===== config.mk =====
export PLATFORM = ihp-sg13g2
export DESIGN_NAME = regfile_arbiter
export DESIGN_NICKNAME = d
export VERILOG_FILES = /design/src/rtl/regfile_arbiter.sv
export SDC_FILE = /design/constraint.sdc
export NUM_CORES = 1
export LEC_CHECK = 0
export ABC_AREA = 1
export BUFFER_PORTS_ARGS = -buffer_cell sg13g2_buf_4
export CORE_UTILIZATION = 50
export DETAILED_ROUTE_END_ITERATION = 16
export GPL_TIMING_DRIVEN = 0
export PLACE_DENSITY_LB_ADDON = 0.2
export SYNTH_ARGS = -nofsm -noshare
export SYNTH_HDL_FRONTEND = slang
export SYNTH_SLANG_ARGS = --single-unit

===== constraint.sdc =====
create_clock -name clk -period 2.1 [get_ports clk]
set_input_delay 0.105 -clock clk [delete_from_list [all_inputs] [get_ports clk]]
set_output_delay 0.105 -clock clk [all_outputs]
set_load 0.05 [all_outputs]

===== src/rtl/regfile_arbiter.sv =====
// regfile_arbiter: serialises single read/write requests from the core (port 0)
// and the debug/loader port (port 1) onto the shared 4x8-bit register file.
// Each transaction walks IDLE -> ACCESS -> DONE; Ack pulses in DONE.
// Optional feature macro: REGARB_ROUND_ROBIN_EN (round-robin tie-break);
// when undefined, port 0 always wins a tie.
module regfile_arbiter (
  input  logic       clk,
  input  logic       Reset,
  input  logic       Req0,
  input  logic       Req1,
  input  logic       Wr0,
  input  logic       Wr1,
  input  logic [1:0] Idx0,
  input  logic [1:0] Idx1,
  input  logic [7:0] WData0,
  input  logic [7:0] WData1,
  output logic       Ack0,
  output logic       Ack1,
  output logic [7:0] RData0,
  output logic [7:0] RData1,
  input  logic [7:0] RegOut,
  output logic       RegCE,
  output logic [3:0] RegNum,
  output logic [7:0] A
);

  typedef enum logic [1:0] {
    IDLE   = 2'd0,
    ACCESS = 2'd1,
    DONE   = 2'd2
  } state_t;

  state_t     state;
  state_t     state_next;

  logic       grant_port;
  logic       sel_wr;
  logic [1:0] sel_idx;
  logic [7:0] sel_wdata;

  logic       lat_port;
  logic       lat_wr;
  logic       regce_q;

`ifdef REGARB_ROUND_ROBIN_EN
  logic       last_winner;

  // Remember who was served last; reset to 1 so that port 0 wins the first tie
  always_ff @(posedge clk) begin
    if (Reset) begin
      last_winner <= 1'b1;
    end else if (state == ACCESS) begin
      last_winner <= lat_port;
    end
  end

  // On a tie the port that was not served last wins
  always_comb begin
    grant_port = 1'b0;
    if (Req0 && Req1) begin
      grant_port = ~last_winner;
    end else if (Req1) begin
      grant_port = 1'b1;
    end
  end
`else
  // Fixed priority: port 1 only wins when port 0 is not requesting
  always_comb begin
    grant_port = 1'b0;
    if (!Req0 && Req1) begin
      grant_port = 1'b1;
    end
  end
`endif

  // Route the winning port's request fields toward the latch
  always_comb begin
    sel_wr    = Wr0;
    sel_idx   = Idx0;
    sel_wdata = WData0;
    if (grant_port) begin
      sel_wr    = Wr1;
      sel_idx   = Idx1;
      sel_wdata = WData1;
    end
  end

  // State register
  always_ff @(posedge clk) begin
    if (Reset) begin
      state <= IDLE;
    end else begin
      state <= state_next;
    end
  end

  // Next-state logic: only leaving IDLE depends on the requests
  always_comb begin
    state_next = state;
    case (state)
      IDLE:    if (Req0 || Req1) state_next = ACCESS;
      ACCESS:  state_next = DONE;
      DONE:    state_next = IDLE;
      default: state_next = IDLE;
    endcase
  end

  // Latch the winner in IDLE, drive the register file in ACCESS, ack in DONE
  always_ff @(posedge clk) begin
    if (Reset) begin
      lat_port <= 1'b0;
      lat_wr   <= 1'b0;
      regce_q  <= 1'b0;
      RegNum   <= 4'b0000;
      A        <= 8'h00;
      Ack0     <= 1'b0;
      Ack1     <= 1'b0;
      RData0   <= 8'h00;
      RData1   <= 8'h00;
    end else begin
      Ack0 <= 1'b0;
      Ack1 <= 1'b0;
      case (state)
        IDLE: begin
          if (Req0 || Req1) begin
            lat_port <= grant_port;
            lat_wr   <= sel_wr;
            regce_q  <= sel_wr;
            RegNum   <= 4'b0001 << sel_idx;
            A        <= sel_wdata;
          end
        end
        ACCESS: begin
          RegNum  <= 4'b0000;
          regce_q <= 1'b0;
          if (lat_port) begin
            Ack1 <= 1'b1;
          end else begin
            Ack0 <= 1'b1;
          end
          if (!lat_wr) begin
            if (lat_port) begin
              RData1 <= RegOut;
            end else begin
              RData0 <= RegOut;
            end
          end
        end
        default: begin
        end
      endcase
    end
  end

  // A reset arriving mid-access must suppress the write immediately
  assign RegCE = regce_q & ~Reset;

endmodule

**Word level (Yosys, flattened, before mapping)**

Index checks and enable logic that the tools add are counted.

- Memories: 0
- Bits in read-only memories: 0
- Bits in latches: 0
- Input bits: 34
- RAM bits: 0
- Register bits after elaboration: 35

- Bitwise logic cells: 5
- Equal/unequal tests: 2
- Shift-type cells: 1
- Multiply operators: 0
- Add/sub/neg operators: 0
- Multiplexer cells: 12
- Reductions and logical operators: 10
- Order comparisons: 0
- Div/mod/pow operators: 0

Operators by type and width:

| cell | count |
|---|---|
| 8-bit two-way mux | 1 |
| 4-bit one-hot mux with 2 select lines | 1 |
| 3-bit AND reduction | 2 |
| 1-bit two-way mux | 5 |
| 2-bit two-way mux | 2 |
| 4-bit two-way mux | 1 |
| 1-bit NOT | 4 |
| 2-bit one-hot mux with 2 select lines | 1 |
| 2-bit AND reduction | 2 |
| 1-bit by 2-bit left shift with 4-bit output (first input constant) | 1 |
| 2-bit by 1-bit == test with 1-bit output (second input constant) | 1 |
| 2-bit logical NOT | 1 |
| 2-bit != test (second input constant) | 1 |
| 1-bit one-hot mux with 2 select lines | 1 |
| 2-bit nonzero test | 1 |
| 2-bit OR reduction | 1 |
| 1-bit bitwise AND | 1 |
| 1-bit logical AND | 1 |
| 1-bit logical NOT | 1 |
| 1-bit logical OR | 1 |

**Logic depth before layout (Yosys ltp)**

Gate-level depths: netlist of run 1.

- Depth in word-level cells: 7
- Depth in mapped cells: 7
- Gate-level depth less buffers: 7

**Worst setup path before layout of run 1**

No wires, ideal clock.

- Path type: input to register
- From: in Reset
- To: reg regce_q
- Path slack: 1.285 ns
- Cell stages on the path: 4
- Path buffers: 1
- Setup time: 0.120 ns
- Arrival time: 0.695 ns
- Data required time: 1.980 ns
- Path through: buf_4 -> nor2b_1 -> nand2_1 -> nand2_1

RTL lines:

| element | line | text |
|---|---|---|
| start: declaration | 8 | `input logic Reset,` |
| end signal: assignment | 128 | `regce_q <= sel_wr;` |
| end: declaration | 43 | `logic regce_q;` |

**Worst setup path after layout of run 1**

- From: reg state[0]
- To: reg A[4]

- Cells in the longest elaborated chain, start to end: 2

RTL lines:

| element | line | text |
|---|---|---|
| start: declaration | 33 | `state_t state;` |
| start signal: assignment | 93 | `state <= state_next;` |
| 2-bit logical NOT | 123 | `case (state)` |
| 2-bit AND reduction (no source line) | -- |  |
| end signal: assignment | 130 | `A <= sel_wdata;` |
| end: declaration | 24 | `output logic [7:0] A` |

Every way passes these cells.
A chain may end at the register's enable or synchronous reset.

==> out/qor.txt, run 1 <==
PwrDens - 352 nW/um^2
Crit path max-delay cell type - buf_1
Vias in the first global route - 1570
Most frequent CP cell - buf_1
Die Footprint - 12800 sq um
Initial antenna violation count - 0
WP depth - 7
Final WL - 6100 um
CP max FO - 8
Grt total ovfl - 0
Sequential area share after synthesis - 56.3%
Maximum vdd drop - 2.20 mV
Share of layout cells above drive strength 1 - 27.6%
GRT Resource Usage Total - 7.08%
Max-fanout violation count - 0
# IOs - 65
WS Path Type - flop to flop
Clock sink total - 35
Via count - 1493
DR pass1 iterations - 4
Root Driver - buf_4
Metal2 WL - 3650 um
Final min period - 1.10 ns
Post-route setup TNS - 0 ns
Starting Density - 51.8%
HPWL Detailed - 5040 um
Crit-path max cell delay - 0.23 ns
Synth warnings - 1
Port Buffer Count - 63
CTS resizes - 0
CTS clk-pin slew, worst paths - 0.04 ns
Die W - 113 um
Hold Vio Cnt, Final - 0
Period utilization - 52.4%
Max Freq - 908 MHz
Post-Syn Instances - 199
Final Setup Violations - 0
Rows - 20
Final ANT Viol Nets - 0
DRT iter0 DRCs - 40
Mapped Area - 3040 sq um
Power, Total - 1.56 mW
First-pass GRT wire length - 9780 um
Vias per inst - 4.68
R2R depth - 7
H-tree depth - 3
Metal4 usage - 0%
Final Net Count - 350
R2R setup slack - 1.0 ns
CP Capture Type - flop
Metal3 WL - 2370 um
Max clock buf depth - 2
GPL Wtd Cong - 0.510
Metal3 Use GR - 10.3%
Area growth syn-to-layout - 45.5%
Setup bufs post-CTS - 0
Syn Area/Cell - 15.3 sq um
Post-synth cell types - 20
CTS tree - built
CP arrival - 1.20 ns
Rel. slew slack - 91.7%
Hold Path Stages - 2
Routed wl Metal4 - 85 um
DR WL/cell - 19.1 um
Number of buffers created by CTS - 9
Final slew viol count - 0
Grt peak-use layer - Metal2
Total of max-cap violations - 0
Final core occ - 75.3%
Setup crit start kind - flop
Ant diodes - 0
Most common cell after layout, fill and taps aside - buf_4
Layout Skew - 0.00454 ns
Worst Tran Pin Value - 0.207 ns
Largest net degree at the start of global routing - 9
# Taps - 0
Core Area - 5880 sq um
GRT Metal2 Usage - 19.1%
Unrepaired setup endpoints after global routing - no
CP cell instances - nor3_2 > buf_1 > inv_4 > buf_8 > buf_1 > nor2_1 > nor3_1
Clock Latency Late Sink - 0.22 ns
Bufs and invs on worst path - 4
Height of the chip - 113 um
DRC Markers - 0
P_leak - 118 nW
Crit path required time - 2.20 ns
Hold Crit Class - primary input to flop
Synth Register Bits - 35
Worst path top cell family by delay - buffers and inverters
Post-CTS Hold Fix Bufs - 0
Most frequent cells in the layout - buf_4, inv_1, dfrbpq_1, tiehi, nand2_1
Status - completed
[sequential cells by signal, indices dropped and copies added (netlist names)]
name	count
regce_q	1
RegNum	4
lat_wr	1
Ack1	1
A	8
Ack0	1
RData1	8
RData0	8
state	2
lat_port	1
[routing by layer]
metal	part of all wire [%]	vias up
Metal1	-	857
Metal2	60	621
Metal3	39	15
Metal4	1.4	0
Metal5	0	-
[path summary, 6_finish.rpt]
path / endpoint / start
worst max-delay path: A[4] / state[0]
worst min-delay path: A[6] / Reset
worst max register to register: A[4] / state[0]
worst min register to register: RData1[6] / RData1[6]
[synth_stat cells]
master | instances | area share (%)
o21ai_1 | 24 | 7.2
nor2b_1 | 1 | 0.30
dfrbpq_1 | 35 | 56
nand2_1 | 30 | 7.2
nand2b_1 | 1 | 0.30
nor3_1 | 10 | 3.0
buf_4 | 4 | 1.9
nor2_2 | 3 | 1.1
a21oi_1 | 22 | 6.6
nor2_1 | 21 | 5.0
nand2_2 | 4 | 1.4
inv_1 | 32 | 5.7
inv_4 | 1 | 0.36
nor3_2 | 1 | 0.54
buf_8 | 1 | 0.77
nand3_1 | 3 | 0.89
buf_1 | 2 | 0.48
tiehi | 1 | 0.24
a22oi_1 | 1 | 0.36
inv_2 | 2 | 0.48
[final cells by class]
cell class / count / area [sq um]
Buffer: 7 / 96.2
Clock buffer: 9 / 131
Clock inverter: 5 / 27.2
Fill cell: 290 / 1450
Inverter: 35 / 200
Multi-Input combinational cell: 121 / 1030
Sequential cell: 35 / 1710
Tie cell: 35 / 254
Timing Repair Buffer: 72 / 980
[cells by family (layout without fill, tap and decap cells)]
logic type | after synthesis | after routing | share of synthesized area [%]
compound gates | 47 | 47 | 14.1
simple gates | 74 | 74 | 19.7
buf+inv | 42 | 128 | 9.71
other cells | 1 | 35 | 0.238
flops | 35 | 35 | 56.3
[per-stage QoR]
stage	setup WS (ns)	cell area [sq um]	hold slack [ns]	std cells
global route	0.908	4430	0.00703	319
finish	0.999	4430	0.0306	319
global placement	1.14	4210	0.279	296
detailed placement	0.914	4270	0.256	305
CTS	0.992	4430	0.0217	319
floorplan	1.29	3290	0.242	233
[worst register-to-register path: cells and delay by family, from the launching register on]
family | cells | stage delay, ns
buffers and inverters | 4 | 0.51
and+or+nand+nor | 3 | 0.27
DFF | 1 | 0.20
[where the power goes]
| part | internal [mW] | switching, mW |
|---|---|---|
| clock network | 0.164 | 0.160 |
| logic | 0.107 | 0.154 |
| registers | 0.960 | 0.0163 |
(Power assumes the default switching activity.)
==> run 2: changes to the inputs <==
Clock period 2.1 ns to 1.13 ns, I/O delays scaled along.
==> run 2 against run 1 <==
Compared with the run above: total power increased by 87%; first-iteration DRC count grew 13%; final area grew 1.8%; critical path depth rose by 1; global-route usage unchanged; worst setup slack got worse by 0.94 ns; sequential share of layout area down 0.69 points; combinational power increased by 92%; sequential cell count is the same; clock power is 86% higher; critical endpoint is now RData0[2]; largest power group unchanged.
==> out/qor.txt, run 2 (synthesis results as in run 1) <==
Placement Setup Slack - -0.00766 ns (was 0.914 ns)
Post-DP Area - 4270 sq um (unchanged)
WS Path Type - primary input to flop (was flop to flop)
Status - completed (unchanged)
Cell area after layout - 4510 sq um (was 4430 sq um)
Max clock buf depth - 2 (unchanged)
Period utilization - 94.6%
GRT Resource Usage Total - 7.08% (unchanged)
# Taps - 0 (unchanged)
Max Freq - 936 MHz
Ant diodes - 0 (unchanged)
CP cell instances - dlygate4sd3_1 > buf_4 > buf_1 > inv_2 > buf_1 > buf_2 > o21ai_1 > a21oi_1 (was nor3_2 > buf_1 > inv_4 > buf_8 > buf_1 > nor2_1 > nor3_1)
Port Buffer Count - 63 (unchanged)
Initial antenna violation count - 0 (unchanged)
Total of max-cap violations - 0 (unchanged)
Crit-path max cell delay - 0.36 ns (was 0.23 ns)
Die W - 113 um (unchanged)
Max-fanout violation count - 0 (unchanged)
H-tree depth - 3 (unchanged)
First-pass GRT wire length - 9790 um (was 9780 um)
Crit path max-delay cell type - dlygate4sd3_1 (was buf_1)
Height of the chip - 113 um (unchanged)
Largest net degree at the start of global routing - 9 (unchanged)
HPWL Detailed - 5040 um (unchanged)
Rel. slew slack - 92.9% (was 91.7%)
DR WL/cell - 19.1 um (about the same)
GPL Wtd Cong - 0.510 (unchanged)
Final slew viol count - 0 (unchanged)
Unrepaired setup endpoints after global routing - no (unchanged)
PwrDens - 647 nW/um^2 (was 352 nW/um^2)
Post-Layout Cell Count - 328 (was 319)
Most common cell after layout, fill and taps aside - buf_4 (unchanged)
Final min period - 1.07 ns
Vias per inst - 4.68 (about the same)
Final Net Count - 359 (was 350)
Clock sink total - 35 (unchanged)
P_leak - 116 nW (was 118 nW)
Final Setup Violations - 0 (unchanged)
CP arrival - 1.16 ns (was 1.20 ns)
CP Capture Type - flop (unchanged)
Area growth syn-to-layout - 48.1% (was 45.5%)
Grt total ovfl - 0 (unchanged)
Die Footprint - 12800 sq um (unchanged)
Vias in the first global route - 1569 (was 1570)
Hold slack - 0.0421 ns (was 0.0306 ns)
Power, Total - 2.92 mW (was 1.56 mW)
DRT iter0 DRCs - 45 (was 40)
Core Area - 5880 sq um (unchanged)
PnR worst setup slack - 0.0615 ns (was 0.999 ns)
Setup crit start kind - primary input (was flop)
Number of buffers created by CTS - 9 (unchanged)
Placed insts - 305 (unchanged)
Share of layout cells above drive strength 1 - 27.7% (was 27.6%)
Largest regs - A x8, RData0 x8, RData1 x8 (unchanged)
Crit path required time - 1.22 ns (was 2.20 ns)
Rows - 20 (unchanged)
CTS tree - built (unchanged)
Worst Tran Pin Value - 0.178 ns (was 0.207 ns)
DRC Markers - 0 (unchanged)
Most frequent CP cell - buf_1 (unchanged)
DR pass1 iterations - 4 (unchanged)
# IOs - 65 (unchanged)
Final WL - 6270 um (was 6100 um)
Maximum vdd drop - 5.57 mV (was 2.20 mV)
Starting Density - 51.8% (unchanged)
Final ANT Viol Nets - 0 (unchanged)
Root Driver - buf_4 (unchanged)
Hold Crit Class - primary input to flop (unchanged)
Hold Vio Cnt, Final - 0 (unchanged)
CP max FO - 8 (unchanged)
Via count - 1536 (was 1493)
Most frequent cells in the layout - buf_4, inv_1, dfrbpq_1, tiehi, nand2_1 (unchanged)
Clock Latency Late Sink - 0.22 ns (about the same)
CTS clk-pin slew, worst paths - 0.04 ns (about the same)
Layout Skew - 0.00389 ns (was 0.00454 ns)
Fillers - 276 (was 290)
## run 2: changes by cell type in the layout (fill, tap and decap cells not counted), sizes merged
cell and delta:
dlygate4sd3 +1, buf +8
## run 2: repair_timing
| item | CTS | global route |
|---|---|---|
| hold buffers | 1 | 0 |
| setup buffers | 0 | 8 |
| setup endpoints to repair | 0 | 17 |
| hold endpoints to repair | 2 | 0 |
| gates resized for setup | 0 | 3 |
## run 2: layout make-up
cell class                      instances  area, sq um  area share (%)
Buffer                                  7         96.2            2.13
Sequential cell                        35         1710            38.0
Multi-Input combinational cell        121         1030            22.8
Clock buffer                            9          131            2.90
Timing Repair Buffer                   81         1060            23.5
Tie cell                               35          254            5.63
Inverter                               35          200            4.43
Clock inverter                          5         27.2           0.604
## run 2: path summary, 6_finish.rpt
check	slack (ns)	startpoint	cells after the start	to
hold reg to reg	0.29	RData1[2]	2	RData1[2]
setup reg to reg	0.09	state[0]	7	A[4]
setup / recovery	0.06	Reset	8	RData0[2]
hold / removal	0.04	RegOut[6]	3	RData1[6]
## run 2: through the flow
stage	TNS (ns)	utilization [%]
CTS	0	75.6
global route	0	76.7
global placement	0	71.5
detailed placement	-0.00895	72.7
floorplan	0	-
finish	0	76.7
## run 2: report_power, final
group | switching [mW] | internal [mW]
clock network | 0.299 | 0.305
registers | 0.0309 | 1.78
logic | 0.291 | 0.207
total | 0.621 | 2.30
## run 2: routing by layer
layer	GRT usage (%)	vias up	wire (um)
Metal2	19.2	646	3790
Metal4	0	0	43
Metal3	10.2	12	2440
Metal5	0	-	0
Metal1	-	878	-
## run 2: critical path: cells and delay by family
kind | cells | cell delay [ns]
AOI/OAI and AO/OA | 2 | 0.14
buffers and inverters | 6 | 0.96
==> run 3: changes to the inputs <==
Settings changed: CORE_MARGIN set to 25, MAX_ROUTING_LAYER set to Metal4.
==> run 3 against run 2 <==
Compared with the run above: combinational power is 1% lower; non-clock buffer count is 5 lower; wire length is 5.5% higher; global-route usage is 0.90 points higher; cell count is 1.5% lower; sequential cell count stayed put; critical endpoint is now A[4]; largest cell class unchanged; highest routed layer unchanged.
==> out/qor.txt, run 3 (synthesis results as in run 1) <==
PwrDens - 647 nW/um^2 (about the same)
Ant diodes - 0 (unchanged)
DR WL/cell - 20.5 um (was 19.1 um)
# IOs - 65 (unchanged)
Setup crit start kind - flop (was primary input)
Core Area - 5840 sq um (was 5880 sq um)
Pint - 2.29 mW (was 2.30 mW)
Maximum vdd drop - 7.64 mV (was 5.57 mV)
PnR worst setup slack - 0.0643 ns (was 0.0615 ns)
GRT Resource Usage Total - 7.98% (was 7.08%)
Vias per inst - 4.82 (was 4.68)
WS Path Type - flop to flop (was primary input to flop)
Clock sink total - 35 (unchanged)
Largest net degree at the start of global routing - 9 (unchanged)
Share of layout cells above drive strength 1 - 28.2% (was 27.7%)
Sw frac - 20.8% (was 21.3%)
DR pass1 iterations - 4 (unchanged)
R2R depth - 7 (unchanged)
Total of max-cap violations - 0 (unchanged)
Hold_sp - RegOut[7] (was RegOut[6])
Max clock buf depth - 2 (unchanged)
CP Capture Type - flop (unchanged)
Hold Path Stages - 3 (unchanged)
Metal3 WL - 2700 um (was 2440 um)
Routed wl Metal4 - 107 um (was 43 um)
Via count - 1558 (was 1536)
Cell area after layout - 4470 sq um (was 4510 sq um)
Metal2 WL - 3810 um (was 3790 um)
Max Freq - 938 MHz (was 936 MHz)
Fillers - 277 (was 276)
Period utilization - 94.3% (was 94.6%)
Initial antenna violation count - 0 (unchanged)
Root Driver - buf_4 (unchanged)
Post-DP Area - 4270 sq um (unchanged)
Register share of total power - 62.7% (was 62.2%)
Switching pwr - 0.602 mW (was 0.621 mW)
Hold Vio Cnt, Final - 0 (unchanged)
Die W - 128 um (was 113 um)
R2R setup slack - 0.06 ns (was 0.09 ns)
Final min period - 1.07 ns (about the same)
Worst Tran Pin Value - 0.180 ns (was 0.178 ns)
Rel. slew slack - 92.8% (was 92.9%)
Reg-to-reg critical path endpoint - A[4] (unchanged)
GPL Wtd Cong - 0.630 (was 0.510)
Power, Total - 2.89 mW (was 2.92 mW)
Crit path required time - 1.23 ns (was 1.22 ns)
DRT iter0 DRCs - 56 (was 45)
Most common cell after layout, fill and taps aside - buf_4 (unchanged)
Final Setup Violations - 0 (unchanged)
DRC Markers - 0 (unchanged)
CP max FO - 8 (unchanged)
Number of buffers created by CTS - 9 (unchanged)
FF-to-FF Start - state[0] (unchanged)
Final WL - 6620 um (was 6270 um)
Final Net Count - 354 (was 359)
Gate power share - 17.1% (about the same)
Placement Setup Slack - -0.00935 ns (was -0.00766 ns)
Most frequent cells in the layout - buf_4, inv_1, dfrbpq_1, tiehi, nand2_1 (unchanged)
Final ANT Viol Nets - 0 (unchanged)
Max-fanout violation count - 0 (unchanged)
Port Buffer Count - 63 (unchanged)
HPWL Detailed - 5530 um (was 5040 um)
CTS clk-pin slew, worst paths - 0.04 ns (about the same)
Hold Crit Class - primary input to flop (unchanged)
H-tree depth - 3 (unchanged)
Grt total ovfl - 0 (unchanged)
CTS tree - built (unchanged)
First-pass GRT wire length - 9810 um (was 9790 um)
Status - completed (unchanged)
P_leak - 117 nW (was 116 nW)
Starting Density - 52.1% (was 51.8%)
Hold path endpoint - RData0[7] (was RData1[6])
Rows - 20 (unchanged)
Die Footprint - 16400 sq um (was 12800 sq um)
Layout Skew - 0.00436 ns (was 0.00389 ns)
Height of the chip - 128 um (was 113 um)
Final slew viol count - 0 (unchanged)
# Taps - 0 (unchanged)
Clock power share - 20.2% (was 20.7%)
Vias in the first global route - 1561 (was 1569)
Area growth syn-to-layout - 46.9% (was 48.1%)
Clock Latency Late Sink - 0.22 ns (about the same)
Largest regs - A x8, RData0 x8, RData1 x8 (unchanged)
Unrepaired setup endpoints after global routing - no (unchanged)
CP arrival - 1.17 ns (was 1.16 ns)
-- run 3: timing repair --
action | CTS | global route
setup buffers | 0 | 3
pin swaps | 0 | 0
hold buffers | 1 | 0
hold endpoints to repair | 1 | 0
setup endpoints to repair | 3 | 4
gates resized for setup | 1 | 2
-- run 3: metal layers --
metal | vias up | part of all wire, % | track usage, %
Metal3 | 35 | 41 | 8.40
Metal5 | - | 0 | -
Metal2 | 657 | 58 | 15.4
Metal4 | 0 | 1.6 | 0
Metal1 | 866 | - | -
-- run 3: through the flow --
stage | cells | utilization, % | hold slack, ns | setup TNS [ns]
after detailed placement | 305 | 73.1 | 0.213 | -0.00935
after global placement | 296 | 72.0 | 0.246 | 0
after global routing | 323 | 76.6 | 0.0253 | 0
final | 323 | 76.6 | 0.0364 | 0
after floorplan | 233 | - | 0.194 | 0
after CTS | 320 | 76.1 | 0.0344 | 0
-- run 3: cell type report --
type                            count  area, sq um  share of cell area, %
Sequential cell                    35         1710                   38.3
Multi-Input combinational cell    121         1030                   23.0
Timing Repair Buffer               76         1020                   22.9
Tie cell                           35          254                   5.68
Inverter                           35          200                   4.46
Clock buffer                        9          131                   2.92
Buffer                              7         96.2                   2.15
Clock inverter                      5         27.2                  0.609
-- run 3: worst max-delay path by stage --
stage                        start         to  slack [ns]  depth (start not counted)
final                     state[0]       A[4]        0.06                          7
after global placement    state[0]       A[7]        0.20                          5
after CTS                 state[0]  RData1[6]        0.02                          7
after global routing      state[0]  RData0[3]       0.004                          7
after detailed placement      Req0       A[7]      -0.009                         10
after floorplan            regce_q    regce_q        0.32                          3
-- run 3: worst max-delay path: stages, from the launching register on --
cell,delay (ns)
dfrbpq_1,0.20
nor3_2,0.15
buf_2,0.18
inv_4,0.05
buf_8,0.07
buf_1,0.15
nor2_1,0.10
nor3_1,0.05
-- run 3: power groups by stage --
stage               Clock [mW]  Combinational [mW]  Sequential [mW]
floorplan                    0               0.164             1.95
global placement             0               0.476             1.83
detailed placement           0               0.492             1.83
CTS                      0.603               0.497             1.81
global route             0.663               0.537             1.82
finish                   0.585               0.493             1.81
